File: src/rtl/fifo_uart_tx.sv
// rtl/fifo_uart_tx.sv - FIFO-fed UART transmitter; UART_TX_PARITY_EN adds an even parity bit
module fifo_uart_tx #(
    parameter int DATA_WIDTH   = 8,
    parameter int CLKS_PER_BIT = 868
) (
    input  logic                  clk,
    input  logic                  reset,
    input  logic                  enable,
    input  logic                  fifo_empty,
    output logic                  fifo_pop,
    input  logic [DATA_WIDTH-1:0] fifo_data,
    input  logic                  fifo_data_valid,
    output logic                  tx,
    output logic                  busy,
    output logic [15:0]           frames_sent
);
    localparam int BAUD_W = (CLKS_PER_BIT > 1) ? $clog2(CLKS_PER_BIT) : 1;
    localparam int BIT_W  = (DATA_WIDTH > 1) ? $clog2(DATA_WIDTH) : 1;
    localparam logic [BAUD_W-1:0] BAUD_MAX = BAUD_W'(CLKS_PER_BIT - 1);
    localparam logic [BIT_W-1:0]  BIT_MAX  = BIT_W'(DATA_WIDTH - 1);

    typedef enum logic [2:0] {
        IDLE,
        POP,
        WAIT_DATA,
        START,
        DATA,
        STOP
`ifdef UART_TX_PARITY_EN
        , PARITY
`endif
    } state_t;

    state_t                  state;
    state_t                  state_next;
    logic [BAUD_W-1:0]       baud_cnt;
    logic [BIT_W-1:0]        bit_cnt;
    logic [1:0]              wd_cnt;
    logic [DATA_WIDTH-1:0]   shift;
    logic [DATA_WIDTH-1:0]   shift_next;
    logic                    tx_next;
    logic                    baud_last;
    logic                    timed;
`ifdef UART_TX_PARITY_EN
    logic                    parity_bit;
`endif

    assign baud_last = (baud_cnt == BAUD_MAX);
`ifdef UART_TX_PARITY_EN
    assign timed = (state == START) || (state == DATA) || (state == PARITY) || (state == STOP);
`else
    assign timed = (state == START) || (state == DATA) || (state == STOP);
`endif

    always_comb begin
        state_next = state;
        shift_next = shift;
        tx_next    = 1'b1;
        case (state)
            IDLE: begin
                if (enable && !fifo_empty) state_next = POP;
            end
            POP: state_next = WAIT_DATA;
            WAIT_DATA: begin
                // Watchdog: give up after four cycles without a valid word
                if (fifo_data_valid) begin
                    shift_next = fifo_data;
                    state_next = START;
                end else if (wd_cnt == 2'd3) begin
                    state_next = IDLE;
                end
            end
            START: begin
                if (baud_last) state_next = DATA;
            end
            DATA: begin
                if (baud_last) begin
                    shift_next = shift >> 1;
                    if (bit_cnt == BIT_MAX) begin
`ifdef UART_TX_PARITY_EN
                        state_next = PARITY;
`else
                        state_next = STOP;
`endif
                    end
                end
            end
`ifdef UART_TX_PARITY_EN
            PARITY: begin
                if (baud_last) state_next = STOP;
            end
`endif
            STOP: begin
                if (baud_last) state_next = IDLE;
            end
            default: state_next = IDLE;
        endcase

        // tx is registered from the next state so it lines up with the state register
        case (state_next)
            START:   tx_next = 1'b0;
            DATA:    tx_next = shift_next[0];
`ifdef UART_TX_PARITY_EN
            PARITY:  tx_next = parity_bit;
`endif
            default: tx_next = 1'b1;
        endcase
    end

    always_ff @(posedge clk) begin
        if (reset) begin
            state       <= IDLE;
            baud_cnt    <= '0;
            bit_cnt     <= '0;
            wd_cnt      <= 2'd0;
            shift       <= '0;
            tx          <= 1'b1;
            fifo_pop    <= 1'b0;
            busy        <= 1'b0;
            frames_sent <= 16'd0;
`ifdef UART_TX_PARITY_EN
            parity_bit  <= 1'b0;
`endif
        end else begin
            state    <= state_next;
            shift    <= shift_next;
            tx       <= tx_next;
            fifo_pop <= (state_next == POP);
            busy     <= (state_next != IDLE);

            if (!timed || baud_last || (state_next != state)) begin
                baud_cnt <= '0;
            end else begin
                baud_cnt <= baud_cnt + 1'b1;
            end

            wd_cnt <= (state == WAIT_DATA) ? wd_cnt + 2'd1 : 2'd0;

            if (state != DATA) begin
                bit_cnt <= '0;
            end else if (baud_last) begin
                bit_cnt <= bit_cnt + 1'b1;
            end

            if ((state == STOP) && baud_last) begin
                frames_sent <= frames_sent + 16'd1;
            end
`ifdef UART_TX_PARITY_EN
            if ((state == WAIT_DATA) && fifo_data_valid) begin
                parity_bit <= ^fifo_data;
            end
`endif
        end
    end
endmodule

File: config.mk
export PLATFORM = ihp-sg13g2
export DESIGN_NAME = fifo_uart_tx
export DESIGN_NICKNAME = d
export VERILOG_FILES = /design/src/rtl/fifo_uart_tx.sv
export SDC_FILE = /design/constraint.sdc
export NUM_CORES = 1
export LEC_CHECK = 0
export ABC_AREA = 1
export BUFFER_PORTS_ARGS = -buffer_cell sg13g2_buf_4
export CAP_MARGIN = 5
export CORE_MARGIN = 25
export CORE_UTILIZATION = 56
export CTS_CLUSTER_DIAMETER = 200
export DETAILED_ROUTE_END_ITERATION = 6
export PLACE_DENSITY_LB_ADDON = 0.3
export SETUP_SLACK_MARGIN = 0.3
export SYNTH_ARGS = -nofsm -noshare
export SYNTH_HDL_FRONTEND = slang
export SYNTH_SLANG_ARGS = --single-unit
export TNS_END_PERCENT = 100
File: constraint.sdc
create_clock -name clk -period 1.6 [get_ports clk]
set_clock_uncertainty 0.1 [all_clocks]
set_input_delay 0.08 -clock clk [delete_from_list [all_inputs] [get_ports clk]]
set_output_delay 0.08 -clock clk [all_outputs]
set_load 0.02 [all_outputs]
==> impl_metrics.env, run 1 <==
export IMPL_seq_area_frac_synth=0.578
export IMPL_power_mw=2.20
export IMPL_cts_inserted_buffers=9
export IMPL_path_clk_slew_ns=0.05
export IMPL_dp_slack_ns=0.0950
export IMPL_overflow=0
export IMPL_port_buffers=31
export IMPL_criticalPathCategory="reg -> reg"
export IMPL_hold_violations=0
export IMPL_ys_warn_count=1
export IMPL_core_area_um2=6480
export IMPL_drv_fanout=0
export IMPL_rows=21
export IMPL_antenna_cells=0
export IMPL_clk_latency_ns=0.23
export IMPL_synth_seq_cells=45
export IMPL_cts_root_buffer="buf_4"
export IMPL_synth_compound_area_share=0.0571
export IMPL_drv_slew=0
export IMPL_routedWlPerCell_um=20.1
export IMPL_fin_ws_ns=0.146
export IMPL_finalSetupViolCount=0
export IMPL_avgSynthCellArea_um2=16.1
export IMPL_cp_slowest_cell="dfrbpq_2"
export IMPL_via_per_inst=5.11
export IMPL_ios=32
export IMPL_grt_pass1_vias=1877
export IMPL_path_delay_family="simple AND/OR/NAND/NOR gates"
export IMPL_gp_congestion=0.493
export IMPL_synth_area_um2=3810
export IMPL_period_share=0.909
export IMPL_area_delta_synth_final_pct=39.7
export IMPL_holdWs_ns=0.0627
export IMPL_fill_cells=245
export IMPL_syn_inst=237
export IMPL_power_density_nw_per_um2=412
export IMPL_maxCapViolations=0
export IMPL_rsz0062_at_grt="true"
export IMPL_grt_max_degree=9
export IMPL_cp_cell_sequence="inv_2 > nor3_2 > nand3_1 > nor2_2 > nand4_1 > buf_4 > nor2_2 > nand3_1 > nand2_1 > nand2_1 > nor2b_2"
export IMPL_fin_area_um2=5330
export IMPL_drt_iter0_markers=127
export IMPL_end_kind="register"
export IMPL_n_tap_cell=0
export IMPL_track_usage=0.0571
export IMPL_dp_cells=316
export IMPL_clockBufferDepth=2
export IMPL_critPathMaxFanout=4
export IMPL_die_x_um=133
export IMPL_ant_nets=0
export IMPL_ys_types=26
export IMPL_register_area_um2=2220
export IMPL_grt_antenna_before_repair=0
export IMPL_fin_nets=381
export IMPL_drive_above_1_share=0.266
export IMPL_synth_ff_type="dfrbpq_1"
export IMPL_ir_drop_mv=5.39
export IMPL_final_core_util=0.822
export IMPL_dieArea_um2=17600
export IMPL_finalSetupTns_ns=0
export IMPL_slew_headroom=0.914
export IMPL_cts_tree="done"
export IMPL_path_buf_inv=2
export IMPL_startpoint_type="register"
export IMPL_tightest_slew_ns=0.216
export IMPL_start_util=0.589
export IMPL_firstDrtPassIters=4
export IMPL_fmax_ghz=0.688
export IMPL_worstPathRequired_ns=1.61
export IMPL_vias=1902
export IMPL_drc=0
export IMPL_status="finished clean"
export IMPL_critPathArrivalTime_ns=1.46
export IMPL_synth_comb_area_leader="simple AND/OR/NAND/NOR gates"
export IMPL_cts_sinks=45
export IMPL_synth_mux_area_frac=0
export IMPL_critPathMaxStageDelay_ns=0.21
export IMPL_synth_xor_area_share=0
export IMPL_hpwl_um=4920
export IMPL_postPlaceCellArea_um2=4620
export IMPL_multi_input_area_um2=1530
export IMPL_grt_pass1_wl_um=11300
export IMPL_layout_cells_non_filler=372
export IMPL_fin_crit_ns=1.45
export IMPL_h_tree_depth=3
export IMPL_p_leak_nw=108
export IMPL_yosys_area_share_simple=0.312
export IMPL_die_h_um=133
export IMPL_wirelength_um=7470
export IMPL_hp_class="in -> reg"
==> synthesized netlist by cell type (all sizes together), types with 3 or more instances <==
| cell | instances | share of area |
|---|---|---|
| a22oi | 7 | 0.020 |
| nor2 | 43 | 0.087 |
| nand2 | 32 | 0.063 |
| and2 | 3 | 0.0071 |
| inv | 28 | 0.043 |
| nand3 | 10 | 0.024 |
| nor2b | 10 | 0.026 |
| a21oi | 13 | 0.031 |
| nand4 | 3 | 0.0086 |
| dfrbpq | 45 | 0.58 |
| nor3 | 31 | 0.079 |
| buf | 4 | 0.0076 |
==> cell families after synthesis <==
family	count (synthesis)
compound gates	22
buf+inv	32
flops	45
other cells	1
simple gates	137
==> state kept, by name, summed over array words and instances (netlist names) <==
signal and count:
frames_sent 16, state 3, shift 8, busy 1, tx 1, wd_cnt 2
fifo_pop 1, bit_cnt 3, baud_cnt 10
==> path summary, 6_finish.rpt <==
path                        start         endpoint  slack (ns)  cells after the start
hold reg to reg   frames_sent[15]  frames_sent[15]        0.21                      2
hold / removal       fifo_data[0]         shift[0]        0.06                      4
setup / recovery         state[2]  frames_sent[14]        0.15                     11
setup reg to reg         state[2]  frames_sent[14]        0.15                     11
==> per-layer routing <==
metal   global-route usage  vias to the layer above  routed length, um
Metal1                   -                     1037                  -
Metal2               0.162                      828               4520
Metal3              0.0767                       37               2700
Metal4                   0                        0                256
Metal5                   0                        -                  0
==> what timing repair did <==
action / in CTS / in global routing
setup buffers: 12 / 19
hold buffers: 10 / 0
endpoints found under the hold margin: 13 / 0
pin swaps: 5 / 8
endpoints found under the setup margin: 13 / 30
gates resized for setup: 8 / 30
==> cell type report <==
cell class | count | share of cell area
clock buffers | 12 | 0.0286
tie cells | 45 | 0.0613
multi-input cells | 159 | 0.288
clock inverters | 3 | 0.00307
inverters | 28 | 0.0313
flip-flops and latches | 45 | 0.417
repair buffers | 80 | 0.171
==> cells in the final DEF (no fill, tap or decap), drive strengths merged <==
| cell | instances |
|---|---|
| a22oi | 7 |
| o21ai | 1 |
| nand3b | 1 |
| and2 | 3 |
| and3 | 1 |
| tiehi | 45 |
| buf | 82 |
| nor3 | 31 |
| a221oi | 1 |
| or3 | 1 |
| nand3 | 10 |
| nand4 | 3 |
| nand2b | 1 |
| dfrbpq | 45 |
| nand2 | 32 |
| nor2b | 10 |
| nor2 | 43 |
| dlygate4sd3 | 10 |
| nor4 | 1 |
| a21oi | 13 |
| inv | 31 |
==> power breakdown <==
group	switching (mW)	internal (mW)
clock	0.253	0.233
sequential	0.0133	1.56
combinational	0.0749	0.0658
==> worst min-delay path: cells and delay by family <==
kind / cells / cell delay (ns)
buffers and inverters: 2 / 0.13
AOI/OAI and AO/OA: 1 / 0.08
and+or+nand+nor: 1 / 0.04
(Power assumes the default switching activity.)
==> inputs of run 2 (changes only) <==
--- a/config.mk
+++ b/config.mk
@@ -5,11 +5,10 @@
 export SDC_FILE = /design/constraint.sdc
 export NUM_CORES = 1
 export LEC_CHECK = 0
-export ABC_AREA = 1
 export BUFFER_PORTS_ARGS = -buffer_cell sg13g2_buf_4
 export CAP_MARGIN = 5
 export CORE_MARGIN = 25
-export CORE_UTILIZATION = 56
+export CORE_UTILIZATION = 57
 export CTS_CLUSTER_DIAMETER = 200
 export DETAILED_ROUTE_END_ITERATION = 6
 export PLACE_DENSITY_LB_ADDON = 0.3
==> impl_metrics.env, run 2 <==
export IMPL_finalSetupViolCount=0
export IMPL_path_clk_slew_ns=0.05
export IMPL_synth_seq_cells=45
export IMPL_period_share=0.834
export IMPL_cts_sinks=45
export IMPL_hp_class="in -> reg"
export IMPL_criticalPathCategory="reg -> reg"
export IMPL_port_buffers=31
export IMPL_synth_ff_type="dfrbpq_1"
export IMPL_synth_most_common_cell="dfrbpq_1"
export IMPL_critPathMaxFanout=4
export IMPL_avgSynthCellArea_um2=17.5
export IMPL_synth_area_leaders="dfrbpq_1 (54%), xor2_1 (6.0%), nor2_1 (5.7%), nand2_1 (3.5%), xnor2_1 (3.2%)"
export IMPL_startpoint_type="register"
export IMPL_synth_area_um2=4100
export IMPL_dieArea_um2=18200
export IMPL_grt_pass1_vias=1870
export IMPL_gp_congestion=0.493
export IMPL_reg_largest_list="frames_sent: 16 flops, baud_cnt: 10 flops, shift: 8 flops"
export IMPL_grt_max_degree=9
export IMPL_start_util=0.588
export IMPL_p_leak_nw=132
export IMPL_core_area_um2=6990
export IMPL_power_mw=2.18
export IMPL_maxCapViolations=0
export IMPL_rsz0062_at_grt="true"
export IMPL_drv_slew=0
export IMPL_via_per_inst=5.51
export IMPL_power_density_nw_per_um2=398
export IMPL_ant_nets=0
export IMPL_finalSetupTns_ns=0
export IMPL_yosys_area_top_type="dfrbpq_1"
export IMPL_drive_above_1_share=0.217
export IMPL_hpwl_um=5130
export IMPL_antenna_cells=0
export IMPL_critPathArrivalTime_ns=1.34
export IMPL_final_core_util=0.785
export IMPL_status="finished clean"
export IMPL_synth_top_area_frac=0.537
export IMPL_wirelength_um=7600
export IMPL_tightest_slew_ns=0.238
export IMPL_cts_tree="done"
export IMPL_vias=1982
export IMPL_hold_depth=5
export IMPL_final_common_cell="tiehi"
export IMPL_track_usage=0.0567
export IMPL_syn_inst=234
export IMPL_reg2reg_depth=7
export IMPL_cts_inserted_buffers=9
export IMPL_overflow=0
export IMPL_die_h_um=135
export IMPL_drt_iter0_markers=137
export IMPL_firstDrtPassIters=4
export IMPL_die_x_um=135
export IMPL_seq_area_frac_synth=0.537
export IMPL_n_tap_cell=0
export IMPL_drc=0
export IMPL_clk_latency_ns=0.23
export IMPL_ir_drop_mv=5.00
export IMPL_fin_nets=372
export IMPL_ios=32
export IMPL_regMostFlops="frames_sent"
export IMPL_h_tree_depth=3
export IMPL_final_cell_mix="tiehi (45), buf_4 (42), dfrbpq_1 (33), nor2_1 (31), buf_1 (28)"
export IMPL_clockBufferDepth=2
export IMPL_fmax_ghz=0.750
export IMPL_grt_antenna_before_repair=0
export IMPL_hold_violations=0
export IMPL_routedWlPerCell_um=21.1
export IMPL_area_delta_synth_final_pct=33.6
export IMPL_slew_headroom=0.905
export IMPL_ys_types=30
export IMPL_worstPathRequired_ns=1.60
export IMPL_largest_register_ffs=16
export IMPL_ys_warn_count=1
export IMPL_rows=22
export IMPL_fin_crit_ns=1.33
export IMPL_cts_root_buffer="buf_4"
export IMPL_netlist_top_cells_count="dfrbpq_1 (45), nor2_1 (32), nand2_1 (20)"
export IMPL_end_kind="register"
export IMPL_drv_fanout=0
export IMPL_grt_pass1_wl_um=11400
## run 2: worst paths after layout
| check | start | to | slack [ns] |
|---|---|---|---|
| setup / recovery | baud_cnt[1] | frames_sent[10] | 0.27 |
| hold / removal | fifo_data_valid | state[1] | 0.11 |
| setup reg to reg | baud_cnt[1] | frames_sent[10] | 0.27 |
| hold reg to reg | wd_cnt[0] | wd_cnt[0] | 0.18 |
## run 2: worst max-delay path, cell delays in order, from the launching register on
cell and delay, ns:
dfrbpq_2 0.20, and4_1 0.19, and4_2 0.22, buf_1 0.10
buf_8 0.08, nand4_1 0.13, xor2_1 0.13, nor2_1 0.07
## run 2: power by group
part	internal (mW)	switching, mW	total [mW]
registers	1.56	0.0150	1.57
clock network	0.212	0.245	0.457
logic	0.0761	0.0782	0.154
## run 2: cell families (layout without fill, tap and decap cells)
| kind of cell | after synthesis | after routing | share of synthesized area |
|---|---|---|---|
| other | 1 | 45 | 0.00177 |
| flip-flops | 45 | 45 | 0.537 |
| AND/OR/NAND/NOR | 113 | 113 | 0.248 |
| AO/OA/AOI/OAI | 34 | 34 | 0.0861 |
| XOR/XNOR | 26 | 26 | 0.0920 |
| buffers and inverters | 15 | 97 | 0.0345 |
## run 2: area by class of cell
cell class	instances	area, um^2
Clock buffer	9	131
Clock inverter	3	16.3
Fill cell	279	1500
Inverter	4	21.8
Multi-Input combinational cell	173	1790
Sequential cell	45	2230
Tie cell	45	327
Timing Repair Buffer	81	973
## run 2: layer usage
metal,GRT usage,wire [um]
Metal5,0,4
Metal3,0.0784,2890
Metal2,0.157,4320
Metal4,0.00103,386
## run 2: repair_timing
action | in CTS | in global routing
gates cloned | 0 | 0
endpoints found under the hold margin | 13 | 0
hold buffers | 11 | 0
setup buffers | 10 | 15
pin swaps | 7 | 13
setup endpoints to repair | 30 | 36
gates resized for setup | 9 | 21
## run 2: stage by stage
stage	setup slack, ns	cells	instance area, um^2	hold WS (ns)
2_1_floorplan	0.303	278	4420	0.0387
3_3_place_gp	0.206	312	4860	0.120
3_5_place_dp	0.163	312	4860	0.122
4_1_cts	0.294	345	5300	0.0830
5_1_grt	0.177	360	5480	0.0927
6_report	0.266	360	5480	0.107
==> inputs of run 3 (changes only) <==
--- a/config.mk
+++ b/config.mk
@@ -5,10 +5,11 @@
 export SDC_FILE = /design/constraint.sdc
 export NUM_CORES = 1
 export LEC_CHECK = 0
+export ABC_AREA = 1
 export BUFFER_PORTS_ARGS = -buffer_cell sg13g2_buf_4
 export CAP_MARGIN = 5
 export CORE_MARGIN = 25
-export CORE_UTILIZATION = 57
+export CORE_UTILIZATION = 51
 export CTS_CLUSTER_DIAMETER = 200
 export DETAILED_ROUTE_END_ITERATION = 6
 export PLACE_DENSITY_LB_ADDON = 0.3
==> constraint.sdc (replaced) <==
create_clock -name clk -period 1.2 [get_ports clk]
set_clock_uncertainty 0.1 [all_clocks]
set_input_delay 0.06 -clock clk [delete_from_list [all_inputs] [get_ports clk]]
set_output_delay 0.06 -clock clk [all_outputs]
set_load 0.02 [all_outputs]
==> impl_metrics.env, run 3 (synthesized netlist as in run 1, its figures left out) <==
export IMPL_p_switching_mw=0.474
export IMPL_rows=22
export IMPL_slew_headroom=0.920
export IMPL_largest_register_ffs=16
export IMPL_dieArea_um2=18600
export IMPL_track_usage=0.0588
export IMPL_port_buffers=31
export IMPL_postPlaceCellArea_um2=5090
export IMPL_pwr_share_seq=0.702
export IMPL_period_share=1.23
export IMPL_rsz0062_at_grt="true"
export IMPL_metal4_length_um=341
export IMPL_area_delta_synth_final_pct=52.3
export IMPL_metal2_length_um=4910
export IMPL_status="complete, but fails checks"
export IMPL_hold_violations=0
export IMPL_tightest_slew_ns=0.200
export IMPL_hpwl_um=5500
export IMPL_reg_largest_list="frames_sent: 16 flops, baud_cnt: 10 flops, shift: 8 flops"
export IMPL_cts_sinks=45
export IMPL_routedWlPerCell_um=19.0
export IMPL_clk_latency_ns=0.23
export IMPL_drv_fanout=0
export IMPL_fin_crit_ns=1.47
export IMPL_maxCapViolations=0
export IMPL_cp_slowest_cell="dfrbpq_2"
export IMPL_grt_pass1_vias=2128
export IMPL_die_h_um=136
export IMPL_core_area_um2=7150
export IMPL_drive_above_1_share=0.302
export IMPL_ir_drop_mv=5.51
export IMPL_gp_congestion=0.477
export IMPL_fin_area_um2=5810
export IMPL_failed_checks="negative setup slack"
export IMPL_p_clk_frac=0.226
export IMPL_finalSetupViolCount=26
export IMPL_antenna_cells=0
export IMPL_h_tree_depth=3
export IMPL_drc=0
export IMPL_vias=2101
export IMPL_cts_root_buffer="buf_4"
export IMPL_ant_nets=0
export IMPL_criticalPathCategory="reg -> reg"
export IMPL_power_internal_mw=2.49
export IMPL_cts_tree="done"
export IMPL_fin_nets=432
export IMPL_overflow=0
export IMPL_power_density_nw_per_um2=511
export IMPL_die_x_um=136
export IMPL_cp_cell_sequence="nand2_2 > inv_4 > nor2b_2 > nand3_1 > buf_1 > buf_2 > nor4_2 > nand2_2 > buf_1 > buf_2 > inv_2 > nor2_2 > nor3_2"
export IMPL_hp_class="in -> reg"
export IMPL_fmax_ghz=0.679
export IMPL_ios=32
export IMPL_drt_iter0_markers=157
export IMPL_dr_wl_metal3_um=2820
export IMPL_wirelength_um=8070
export IMPL_drv_slew=0
export IMPL_final_cell_mix="buf_1 (77), tiehi (45), buf_4 (42), dfrbpq_1 (39), nor2_1 (24)"
export IMPL_worstPathRequired_ns=1.20
export IMPL_critPathMaxFanout=3
export IMPL_path_clk_slew_ns=0.05
export IMPL_critPathMaxStageDelay_ns=0.20
export IMPL_via_per_inst=4.96
export IMPL_grt_antenna_before_repair=0
export IMPL_power_mw=2.97
export IMPL_fill_cells=259
export IMPL_startpoint_type="register"
export IMPL_r2r_slack_ns=-0.27
export IMPL_clockBufferDepth=2
export IMPL_hold_buffers=8
export IMPL_regMostFlops="frames_sent"
export IMPL_grt_max_degree=9
export IMPL_end_kind="register"
export IMPL_swShare=0.160
export IMPL_grt_pass1_wl_um=12300
export IMPL_fin_ws_ns=-0.273
export IMPL_p_leak_nw=129
export IMPL_firstDrtPassIters=4
export IMPL_p_comb_frac=0.072
export IMPL_critPathArrivalTime_ns=1.47
export IMPL_n_tap_cell=0
export IMPL_start_util=0.534
export IMPL_final_common_cell="buf_1"
export IMPL_cts_inserted_buffers=9
[run 3: worst paths after layout]
| path | from | endpoint | depth (start not counted) |
|---|---|---|---|
| worst min-delay path | enable | fifo_pop | 4 |
| worst max register to register | baud_cnt[1] | frames_sent[7] | 13 |
| worst min register to register | frames_sent[15] | frames_sent[15] | 2 |
| worst max-delay path | baud_cnt[1] | frames_sent[7] | 13 |
[run 3: per-layer routing]
layer   GRT usage  share of wire
Metal4          0          0.042
Metal5          0              0
Metal3     0.0819           0.35
Metal2      0.163           0.61
[run 3: critical path, delay by kind of cell (launching register included)]
kind | cells | cell delay (ns)
AND/OR/NAND/NOR | 7 | 0.63
buffers and inverters | 6 | 0.41
flip-flops | 1 | 0.20
[run 3: power by group through the flow]
| stage | clock (mW) | sequential, mW | combinational, mW |
|---|---|---|---|
| 6_report | 0.671 | 2.09 | 0.213 |
| 5_1_grt | 0.747 | 2.09 | 0.234 |
| 4_1_cts | 0.679 | 2.08 | 0.201 |
| 3_5_place_dp | 0 | 2.11 | 0.166 |
| 3_3_place_gp | 0 | 2.11 | 0.163 |
| 2_1_floorplan | 0 | 2.12 | 0.0800 |
[run 3: timing repair]
| item | in CTS | in global routing |
|---|---|---|
| pin swaps | 11 | 17 |
| gates cloned | 0 | 0 |
| endpoints found under the setup margin | 44 | 46 |
| setup buffers | 15 | 9 |
| resized for setup | 32 | 30 |
| hold endpoints to repair | 13 | 1 |
[run 3: final cells by class]
class	count	area, um^2	area share
inverter	28	171	0.0294
tie	45	327	0.0563
clock inverter	3	16.3	0.00281
clock buffer	13	160	0.0275
timing repair buffer	131	1310	0.225
multi-input combinational	159	1610	0.277
sequential	45	2220	0.382
[run 3: stage by stage]
stage	hold WS, ns	TNS, ns	setup WS [ns]	std cells	utilization
floorplan	0.0675	-0.715	-0.157	281	-
finish	0.00473	-4.08	-0.273	424	0.813
global placement	0.137	-1.44	-0.138	376	0.712
CTS	-0.0185	-2.56	-0.176	415	0.785
global route	-0.0225	-7.50	-0.355	424	0.813
detailed placement	0.133	-2.08	-0.176	376	0.712
